--- src/rtl/fp_result_pkg.sv ---
// Shared constants for the FP result collector: IEEE-754 single field
// positions and the class codes attached to each buffered result.
package fp_result_pkg;

    typedef enum logic [2:0] {
        CLS_NORMAL = 3'd0,
        CLS_ZERO   = 3'd1,
        CLS_INF    = 3'd2,
        CLS_NAN    = 3'd3,
        CLS_SUBN   = 3'd4
    } fp_class_e;

    localparam int EXP_MSB = 30;
    localparam int EXP_LSB = 23;
    localparam int MAN_MSB = 22;

    localparam logic [7:0] EXP_ALL1 = 8'hFF;

    // Statistics counter slots
    localparam int STAT_TOTAL = 0;
    localparam int STAT_NAN   = 1;
    localparam int STAT_INF   = 2;
    localparam int STAT_ZERO  = 3;
    localparam int STAT_SUBN  = 4;
    localparam int STAT_NUM   = 5;

endpackage

--- src/rtl/fp_result_collector_classify.sv ---
// Combinational IEEE-754 single classifier; sign is irrelevant to the
// class so it is deliberately left unused.
module fp_classify
    import fp_result_pkg::*;
#(
    parameter int DATA_W = 32
) (
    input  logic [DATA_W-1:0] tdata,
    output logic [2:0]        cls
);

    logic [7:0] exp_field;
    logic       man_zero;
    logic       unused_sign;

    assign exp_field   = tdata[EXP_MSB:EXP_LSB];
    assign man_zero    = (tdata[MAN_MSB:0] == '0);
    assign unused_sign = tdata[DATA_W-1];

    always_comb begin
        cls = CLS_NORMAL;
        unique case (1'b1)
            (exp_field == EXP_ALL1) && !man_zero: cls = CLS_NAN;
            (exp_field == EXP_ALL1) &&  man_zero: cls = CLS_INF;
            (exp_field == 8'h00)    &&  man_zero: cls = CLS_ZERO;
            (exp_field == 8'h00)    && !man_zero: cls = CLS_SUBN;
            default:                              cls = CLS_NORMAL;
        endcase
    end

endmodule

--- src/rtl/fp_result_collector.sv ---
// AXI-Stream sink for divide results: classifies each beat, buffers it in
// a FWFT FIFO with its class tag, and keeps saturating class statistics.
module fp_result_collector
    import fp_result_pkg::*;
#(
    parameter int DATA_W = 32,
    parameter int DEPTH  = 8,
    parameter int CNT_W  = 16
) (
    input  logic                       clk,
    input  logic                       rst,
    input  logic [DATA_W-1:0]          s_axis_result_tdata,
    input  logic                       s_axis_result_tvalid,
    output logic                       s_axis_result_tready,
    input  logic                       rd_en,
    output logic                       rd_valid,
    output logic [DATA_W-1:0]          rd_data,
    output logic [2:0]                 rd_class,
    output logic [$clog2(DEPTH):0]     fifo_count,
    input  logic                       clr_stats,
    output logic [CNT_W-1:0]           cnt_total,
    output logic [CNT_W-1:0]           cnt_nan,
    output logic [CNT_W-1:0]           cnt_inf,
    output logic [CNT_W-1:0]           cnt_zero,
    output logic [CNT_W-1:0]           cnt_subn
);

    localparam int AW = $clog2(DEPTH);
    localparam logic [AW:0] FULL = (AW+1)'(DEPTH);

    logic [DATA_W+2:0] mem [DEPTH];
    logic [AW-1:0]     wr_ptr;
    logic [AW-1:0]     rd_ptr;
    logic [AW:0]       count;
    logic [2:0]        cls;
    logic              accept;
    logic              pop;
    logic [STAT_NUM-1:0] inc;
    logic [CNT_W-1:0]  stats [STAT_NUM];

    fp_classify #(
        .DATA_W (DATA_W)
    ) u_classify (
        .tdata (s_axis_result_tdata),
        .cls   (cls)
    );

    // No bypass when full: tready looks only at the registered count
    assign s_axis_result_tready = !rst && (count != FULL);
    assign accept = s_axis_result_tvalid && s_axis_result_tready;
    assign rd_valid = (count != '0);
    assign pop = rd_en && rd_valid;

    assign {rd_class, rd_data} = mem[rd_ptr];
    assign fifo_count = count;

    always_ff @(posedge clk) begin
        if (accept) begin
            mem[wr_ptr] <= {cls, s_axis_result_tdata};
        end
    end

    always_ff @(posedge clk or posedge rst) begin
        if (rst) begin
            wr_ptr <= '0;
            rd_ptr <= '0;
            count  <= '0;
        end else begin
            if (accept) begin
                wr_ptr <= wr_ptr + 1'b1;
            end
            if (pop) begin
                rd_ptr <= rd_ptr + 1'b1;
            end
            if (accept && !pop) begin
                count <= count + 1'b1;
            end else if (pop && !accept) begin
                count <= count - 1'b1;
            end
        end
    end

    always_comb begin
        inc             = '0;
        inc[STAT_TOTAL] = accept;
        inc[STAT_NAN]   = accept && (cls == CLS_NAN);
        inc[STAT_INF]   = accept && (cls == CLS_INF);
        inc[STAT_ZERO]  = accept && (cls == CLS_ZERO);
        inc[STAT_SUBN]  = accept && (cls == CLS_SUBN);
    end

    // Clear wins over a same-cycle increment
    always_ff @(posedge clk or posedge rst) begin
        if (rst) begin
            for (int i = 0; i < STAT_NUM; i++) begin
                stats[i] <= '0;
            end
        end else if (clr_stats) begin
            for (int i = 0; i < STAT_NUM; i++) begin
                stats[i] <= '0;
            end
        end else begin
            for (int i = 0; i < STAT_NUM; i++) begin
                if (inc[i] && (stats[i] != '1)) begin
                    stats[i] <= stats[i] + CNT_W'(1);
                end
            end
        end
    end

    assign cnt_total = stats[STAT_TOTAL];
    assign cnt_nan   = stats[STAT_NAN];
    assign cnt_inf   = stats[STAT_INF];
    assign cnt_zero  = stats[STAT_ZERO];
    assign cnt_subn  = stats[STAT_SUBN];

endmodule

--- config.mk ---
export PLATFORM = asap7
export DESIGN_NAME = fp_result_collector
export DESIGN_NICKNAME = d
export VERILOG_FILES = /design/src/rtl/fp_result_pkg.sv /design/src/rtl/fp_result_collector_classify.sv /design/src/rtl/fp_result_collector.sv
export SDC_FILE = /design/constraint.sdc
export NUM_CORES = 1
export LEC_CHECK = 0
export BUFFER_PORTS_ARGS = -buffer_cell BUFx2_ASAP7_75t_R
export CORE_MARGIN = 1
export CORE_UTILIZATION = 40
export CORNER = BC
export CTS_BUF_LIST = BUFx2_ASAP7_75t_R
export CTS_CLUSTER_DIAMETER = 5
export DETAILED_ROUTE_END_ITERATION = 8
export GPL_TIMING_DRIVEN = 1
export SLEW_MARGIN = 25
export SYNTH_ARGS = -nofsm -noshare
export SYNTH_HDL_FRONTEND = slang
export SYNTH_HIERARCHICAL = 1
export SYNTH_MINIMUM_KEEP_SIZE = 0
export SYNTH_SLANG_ARGS = --single-unit
--- constraint.sdc ---
# times in ps, capacitances in fF
create_clock -name clk -period 462 [get_ports clk]
set_clock_uncertainty 5 [all_clocks]
set_input_delay 46.2 -clock clk [delete_from_list [all_inputs] [get_ports clk]]
set_output_delay 46.2 -clock clk [all_outputs]
set_load 5 [all_outputs]
==> flow_summary.toml, run 1 <==
[status]
status = "finished clean"

[cts]
root_buffer = "BUFx2"
htree_num_levels = 3
clkTransAtPathRegs_ps = 19
cts_made_buffers = 77
cts_sinks = 370
cts_buffer_depth = 3
cts_setup_buffers = 0
cts_tree = "done"
clk_latency_ps = 81

[synthesis]
yosysWarnings = 33
synth_seq_cells = 370
syn_inst = 2020
synth_top_cells_by_area = "DFFHQNx1 (31%), DFFASRHQNx1 (13%), AO21x1 (9.4%)"
yosysUniqueCellTypes = 39
synth_top_area_frac = 0.3109
syn_avg_cell_area_um2 = 0.1300
syn_area_um2 = 262.6
synth_top_cell_by_area = "DFFHQNx1"
synth-seq-area-share = 0.4408

[placed_design]
dp_hpwl_mm = 3.448
place_congestion = 0.5710
placedInstanceArea_um2 = 275.3
port_buffers = 157
detailedPlace.worstSlack_ps = 103.7

[route]
viasPerCell = 7.150
firstDrtPassIters = 4
routedWlPerCell_um = 2.222
drt.antenna.violating_nets = 0
via_count = 18710
postRouteWirelength_mm = 5.815
drtIter0Drc = 366
route.detailed.drc = 0

[sta]
finalSetupViolCount = 0
rsz0062_at_grt = "false"
worstMarginPinSlew_ps = 179.9
period_needed_ps = 389.3
finalSetupTns_ps = 0
fin_crit_sh = 0.8427
hold_viol_final = 0
max_freq_ghz = 2.569
slew_headroom = 0.4379
slew_viol_final = 0
fin_ws_ps = 72.69

[critical_path]
r2r_cells = 6
path_max_fanout = 36
critPathKind = "flop to output pin"
cp-start-kind = "flop"
worstPathArrival_ps = 338
crit_required_ps = 411
endpoint_kind = "output pin"

[final_layout]
area_delta_synth_final_pct = 11.54
stdcell_area_um2 = 292.9
drive_above_1_share = 0.3196
fill_cells = 3431
final_common_cell = "BUFx2"
n_antenna_cell = 0
final_cell_mix = "BUFx2 (361), AO21x1 (283), DFFHQNx1 (280), NOR2x1 (237), INVx1 (207)"
nets = 2360

[floorplan]
core-area_um2 = 649.6
die_area_um2 = 763.0
initial_core_util = 0.4043
row_count = 94
die_w_um = 27.62
io_pins = 158
die_h_um = 27.62

[grt]
grt_pass1_wl_mm = 8.961
grtUsageTotal = 0.09072
grt_pass1_vias = 17280
grt_overflow_total = 0
grt_start_max_net_pins = 143

[pwr]
p_sw_frac = 0.3692
p_sw_w = 0.002229
share_comb_of_total_power = 0.466
clkPwrFrac = 0.138
internal_power_w = 0.003810
seq_power_share = 0.396
leakagePower_nw = 162.0
power.ir.vdd_worst_uv = 10150
power_density_nw_per_um2 = 20620

[worst_hold_path]
worstHoldPathCells = 4
holdCritPathClass = "primary input to flop"

[run]
maxCapViolations = 0
## worst paths after layout
kind,start,end,slack [ps]
max,rd_ptr[1]$_DFFE_PP0P_,rd_data[10],73
min,s_axis_result_tdata[11],mem[3][11]$_DFFE_PP_,10
max reg2reg,fifo_count[1]$_DFFE_PP0P_,mem[7][20]$_DFFE_PP_,155
min reg2reg,cnt_subn[15]$_DFFE_PP0P_,cnt_subn[15]$_DFFE_PP0P_,37
max in group asynchronous,rst,cnt_inf[0]$_DFFE_PP0P_,358
min in group asynchronous,rst,cnt_total[4]$_DFFE_PP0P_,19
## layout make-up
| type | count | area (um^2) | area share |
|---|---|---|---|
| clock buffer | 106 | 7.727 | 0.02638 |
| tap | 236 | 6.882 | 0.02349 |
| clock inverter | 32 | 2.114 | 0.007217 |
| multi-input combinational | 1296 | 125.7 | 0.4291 |
| inverter | 210 | 9.229 | 0.03151 |
| sequential | 370 | 115.8 | 0.3952 |
| tie | 90 | 3.937 | 0.01344 |
| timing repair buffer | 277 | 21.56 | 0.07361 |
## critical path, stage by stage, from the launching register on
cell	delay, ps
DFFASRHQNx1	50
INVx2	49
BUFx6f	45
OA211x2	43
OR3x1	22
OA21x2	14
BUFx2	20
## timing repair
item                                   CTS  global route
hold buffers                            70            28
endpoints found under the hold margin  265           138
resized for setup                        0             0
## Yosys cell counts
master,count
AO21x1,283
DFFHQNx1,280
NOR2x1,237
INVx1,209
NAND2x1,195
OA211x2,128
BUFx2,118
OA21x2,111
DFFASRHQNx1,90
OR3x1,70
OAI21x1,57
OR2x2,45
AND3x1,35
OR4x1,27
XNOR2x2,20
AND2x2,18
AND4x1,16
AOI21x1,13
BUFx6f,13
OR5x1,11
BUFx3,6
NOR3x1,6
AOI211x1,4
BUFx4f,4
NAND3x1,4
AND3x2,2
AND5x1,2
AO211x2,2
AO31x2,2
BUFx12f,2
OR4x2,2
AND3x4,1
AND5x2,1
AO21x2,1
FAx1,1
INVx2,1
OA31x2,1
OR2x4,1
TIEHIx1,1
## per-layer routing
metal  track usage  up-vias  routed length [um]
M1               -     7264                   -
M2          0.2149    10400                2416
M3          0.1796      857                2741
M4         0.02676      193                 473
M5         0.02201        0                 184
M6               0        0                   0
M7               0        -                   0
## sequential cells by signal, indices dropped and copies added (netlist names), 4 cells and up
signal	count
fifo_count	4
cnt_inf	16
cnt_subn	16
cnt_nan	16
mem	280
cnt_zero	16
cnt_total	16
## power by group through the flow
stage          Sequential, W  Clock [W]  Combinational, W
2_1_floorplan        0.00240          0           0.00246
3_3_place_gp         0.00243          0           0.00278
4_1_cts              0.00239   0.000848           0.00282
3_5_place_dp         0.00243          0           0.00279
6_report             0.00239   0.000834           0.00282
5_1_grt              0.00242   0.000896           0.00296
## stage by stage
| stage | util | hold WS, ps | std cells | power, W |
|---|---|---|---|---|
| 3_3_place_gp | 0.4238 | 36.67 | 2379 | 0.005206 |
| 3_5_place_dp | 0.4238 | 36.94 | 2379 | 0.005229 |
| 4_1_cts | 0.4468 | 0.03534 | 2587 | 0.006062 |
| 2_1_floorplan | - | 35.23 | 2109 | 0.004854 |
| 5_1_grt | 0.4509 | 0.06090 | 2617 | 0.006272 |
| 6_report | 0.4509 | 9.906 | 2617 | 0.006039 |
## cell families (layout without fill, tap and decap cells)
family,after synthesis,after routing,synth area share
flops,370,370,0.4408
compound gates,602,602,0.2328
buf+inv,353,625,0.08078
other cells,1,90,0.0001666
fa+ha+maj,1,1,0.0007773
xor+xnor,20,20,0.01221
simple gates,673,673,0.2325
No activity file was read; power rests on OpenSTA's default activity.
==> inputs of run 2 (changes only) <==
Clock period 462 ps to 360 ps, I/O delays scaled along.
==> flow_summary.toml, run 2 (synthesis results as in run 1) <==
[final_layout]
n_antenna_cell = 0
final_common_cell = "BUFx2"
drive_above_1_share = 0.3343
final_cell_mix = "BUFx2 (397), AO21x1 (283), DFFHQNx1 (280), NOR2x1 (237), INVx1 (211)"
largest_register_ffs = 280
nets = 2421
regMostFlops = "mem"
area_delta_synth_final_pct = 13.56

[placed_design]
detailedPlace.worstSlack_ps = 32.38
place_congestion = 0.5601
dp_hpwl_mm = 3.604
port_buffers = 157

[pwr]
power.ir.vdd_worst_uv = 11460
leakagePower_nw = 167.0
power_density_nw_per_um2 = 26300

[sta]
slew_headroom = 0.4694
whs_ps = 11.19
period_needed_ps = 349.2
max_freq_ghz = 2.864
finalSetupViolCount = 0
finalSetupTns_ps = 0
fin_crit_sh = 0.9699
fin_ws_ps = 10.84
slew_viol_final = 0
worstMarginPinSlew_ps = 169.8
hold_viol_final = 0

[route]
routedWlPerCell_um = 2.225
firstDrtPassIters = 4
viasPerCell = 7.075
drt.antenna.violating_nets = 0
postRouteWirelength_mm = 5.949
via_count = 18920
wl_m4_um = 515
routedLengthm2_mm = 2.386
route.detailed.drc = 0
wl_m3_mm = 2.863
drtIter0Drc = 352

[floorplan]
row_count = 94
die_w_um = 27.62
core-area_um2 = 649.6
die_area_um2 = 763.0
initial_core_util = 0.4043
io_pins = 158
die_h_um = 27.62

[critical_path]
crit_required_ps = 319
path_max_fanout = 100
worstPathArrival_ps = 308
regToRegSetupSlack_ps = 46
critPathKind = "flop to output pin"
reg2reg_to = "cnt_inf[0]$_DFFE_PP0P_"
cp-start-kind = "flop"
endpoint_kind = "output pin"
r2r_cells = 6
rr_startpoint = "fifo_count[1]$_DFFE_PP0P_"

[worst_hold_path]
worstHoldPathCells = 5
holdCritPathClass = "primary input to flop"
worstHoldStart = "clr_stats"
hold_end = "cnt_inf[15]$_DFFE_PP0P_"

[cts]
clkTransAtPathRegs_ps = 19
clk_latency_ps = 79
cts_buffer_depth = 3
cts_sinks = 370
htree_num_levels = 3
root_buffer = "BUFx2"
cts_made_buffers = 75
cts_tree = "done"

[grt]
grt_pass1_wl_mm = 9.037
grt_overflow_total = 0
grtUsageTotal = 0.09155
grt_start_max_net_pins = 143
grt_pass1_vias = 17380

[run]
maxCapViolations = 0

[status]
status = "finished clean"
[run 2: worst max-delay path by stage]
stage | from | to | slack, ps | depth (start not counted)
after floorplan | s_axis_result_tdata[6] | cnt_inf[15]$_DFFE_PP0P_ | 83 | 9
after global placement | s_axis_result_tdata[21] | cnt_subn[8]$_DFFE_PP0P_ | 33 | 9
after detailed placement | s_axis_result_tdata[21] | cnt_subn[8]$_DFFE_PP0P_ | 32 | 9
after CTS | rd_ptr[1]$_DFFE_PP0P_ | rd_data[20] | 3 | 5
after global routing | rd_ptr[0]$_DFFE_PP0P_ | rd_data[20] | -0.3 | 6
final | rd_ptr[0]$_DFFE_PP0P_ | rd_data[21] | 11 | 6
[run 2: through the flow]
| step | std cells | total power (W) | instance area, um^2 | util |
|---|---|---|---|---|
| floorplan | 2109 | 0.006230 | 266.5 | - |
| global placement | 2401 | 0.006703 | 277.9 | 0.4277 |
| detailed placement | 2401 | 0.006734 | 277.9 | 0.4277 |
| CTS | 2666 | 0.007833 | 296.9 | 0.4570 |
| global route | 2674 | 0.008132 | 298.2 | 0.4591 |
| finish | 2674 | 0.007844 | 298.2 | 0.4591 |
[run 2: metal layers]
metal / GRT usage / share of wire / vias to the layer above
M1: - / - / 7382
M2: 0.2138 / 0.40 / 10410
M3: 0.1831 / 0.48 / 923
M4: 0.02883 / 0.087 / 202
M6: 0 / 0 / 0
M7: 0 / 0 / -
M5: 0.02133 / 0.031 / 0
[run 2: worst max-delay path, cell delays in order (launching register included)]
cell and delay (ps):
DFFASRHQNx1 53, BUFx10 33, NAND2x1 28, OA211x2 23
OR3x1 13, OA21x2 16, BUFx2 19
[run 2: final cells by class]
type	count	area, um^2
Inverter	210	9.258
Tie cell	90	3.937
Multi-Input combinational cell	1296	125.8
Timing Repair Buffer	340	27.34
Sequential cell	370	115.8
Clock inverter	30	1.852
Fill cell	3470	351.4
Clock buffer	102	7.436
Tap cell	236	6.882
[run 2: power by group]
group | switching (W) | total, W | internal [W]
sequential | 0.000510 | 0.00307 | 0.00256
combinational | 0.00175 | 0.00375 | 0.00200
clock | 0.000629 | 0.00103 | 0.000397
[run 2: what timing repair did]
item                                   4_1_cts  5_1_grt
gates resized for setup                      1       11
setup buffers                                0        2
endpoints found under the hold margin      328       18
gates cloned                                 0        1
pin swaps                                    0        3
setup endpoints to repair                   31       34
hold buffers                               133        5
==> inputs of run 3 (changes only) <==
Settings changed: PLACE_DENSITY set to 0.71.
==> flow_summary.toml, run 3 (synthesis results as in run 1) <==
[worst_hold_path]
holdCritPathClass = "primary input to flop"
worstHoldStart = "s_axis_result_tdata[31]"

[placed_design]
port_buffers = 157
place_congestion = 0.5641
dp_hpwl_mm = 3.626
placedInstanceArea_um2 = 277.7

[critical_path]
rr_startpoint = "fifo_count[2]$_DFFE_PP0P_"
endpoint_kind = "output pin"
cp.buffers_inverters = 2
critPathKind = "flop to output pin"
crit_start = "rd_ptr[0]$_DFFE_PP0P_"
worstPathCellList = "BUFx8 > NAND2x1 > OA211x2 > OR3x1 > OA21x2 > BUFx2"
crit_slowest_cell = "DFFASRHQNx1"
path_max_fanout = 93
cp-start-kind = "flop"
crit_required_ps = 319
critPathTopFamily = "buffers and inverters"
critPathMaxStageDelay_ps = 53
worstPathArrival_ps = 304

[route]
routedLengthm2_mm = 2.223
routedWlPerCell_um = 2.168
via_count = 19000
firstDrtPassIters = 4
wl_m3_mm = 2.823
viasPerCell = 7.122
route.detailed.drc = 0
drt.antenna.violating_nets = 0
wl_m4_um = 569
drtIter0Drc = 348
postRouteWirelength_mm = 5.783

[floorplan]
initial_core_util = 0.4043
die_w_um = 27.62
die_area_um2 = 763.0
core-area_um2 = 649.6
die_h_um = 27.62
row_count = 94
io_pins = 158

[cts]
cts_sinks = 370
cts_made_buffers = 72
htree_num_levels = 3
cts_setup_buffers = 0
root_buffer = "BUFx2"
clkTransAtPathRegs_ps = 19
cts_buffer_depth = 3
clk_latency_ps = 81
cts_tree = "done"

[final_layout]
final_common_cell = "BUFx2"
largest_register_ffs = 280
drive_above_1_share = 0.3339
nets = 2419
stdcell_area_um2 = 297.1
final_cell_mix = "BUFx2 (402), AO21x1 (283), DFFHQNx1 (280), NOR2x1 (237), INVx1 (207)"
regMostFlops = "mem"
area_delta_synth_final_pct = 13.14
n_antenna_cell = 0

[grt]
grt_overflow_total = 0
grt_pass1_vias = 17730
grt_pass1_wl_mm = 9.020
grtUsageTotal = 0.09079
grt_start_max_net_pins = 94

[sta]
slew_viol_final = 0
whs_ps = 10.04
worstMarginPinSlew_ps = 135.4
period_needed_ps = 344.6
finalSetupTns_ps = 0
finalSetupViolCount = 0
hold_viol_final = 0
rsz0062_at_grt = "false"
max_freq_ghz = 2.902
fin_crit_sh = 0.9573
slew_headroom = 0.5769

[pwr]
leakagePower_nw = 165.7
power_density_nw_per_um2 = 26220
power.ir.vdd_worst_uv = 10050

[status]
status = "finished clean"

[run]
maxCapViolations = 0
## run 3: final timing paths
check	depth (start not counted)	slack, ps	end
min	5	10	mem[3][31]$_DFFE_PP_
max reg2reg	7	65	mem[3][4]$_DFFE_PP_
max	6	15	rd_data[13]
min in group asynchronous	6	10	cnt_total[3]$_DFFE_PP0P_
max in group asynchronous	6	296	cnt_inf[15]$_DFFE_PP0P_
min reg2reg	1	37	cnt_subn[15]$_DFFE_PP0P_
## run 3: worst register-to-register path, stage delays in order, from the launching register on
cell,delay (ps)
DFFASRHQNx1,53
AND3x4,32
AOI211x1,48
AND4x2,69
BUFx6f,31
NOR2x1,27
AO21x1,17
BUFx2,13
## run 3: final cells by class
class                   instances  area (um^2)
flip-flops and latches        370        115.8
fillers                      3260        352.5
well taps                     236        6.882
tie cells                      90        3.937
clock buffers                 104        7.582
inverters                     210        9.229
clock inverters                21        1.502
repair buffers                341        26.52
multi-input cells            1296        125.7
## run 3: power breakdown
group          switching (W)  internal, W  total (W)
registers           0.000513      0.00256    0.00307
clock network       0.000620     0.000401    0.00102
logic                0.00173      0.00197    0.00369
total                0.00286      0.00493    0.00779
## run 3: metal layers
metal,track usage,vias to the layer above,share of wire
M1,-,7374,-
M3,0.1852,1051,0.49
M2,0.2119,10410,0.38
M5,0.01950,0,0.029
M4,0.02565,168,0.098
M6,0,0,0
M7,0,-,0
## run 3: through the flow
| stage | worst slack [ps] | util | cells | power (W) |
|---|---|---|---|---|
| CTS | 0.1664 | 0.4567 | 2663 | 0.007808 |
| finish | 15.37 | 0.4574 | 2668 | 0.007790 |
| floorplan | 83.18 | - | 2109 | 0.006230 |
| detailed placement | 26.64 | 0.4274 | 2402 | 0.006710 |
| global placement | 27.60 | 0.4274 | 2402 | 0.006672 |
| global route | 1.740 | 0.4574 | 2668 | 0.008061 |
## run 3: what timing repair did
action	in CTS	in global routing
endpoints found under the hold margin	296	13
setup endpoints to repair	0	32
hold buffers	136	5
resized for setup	0	6
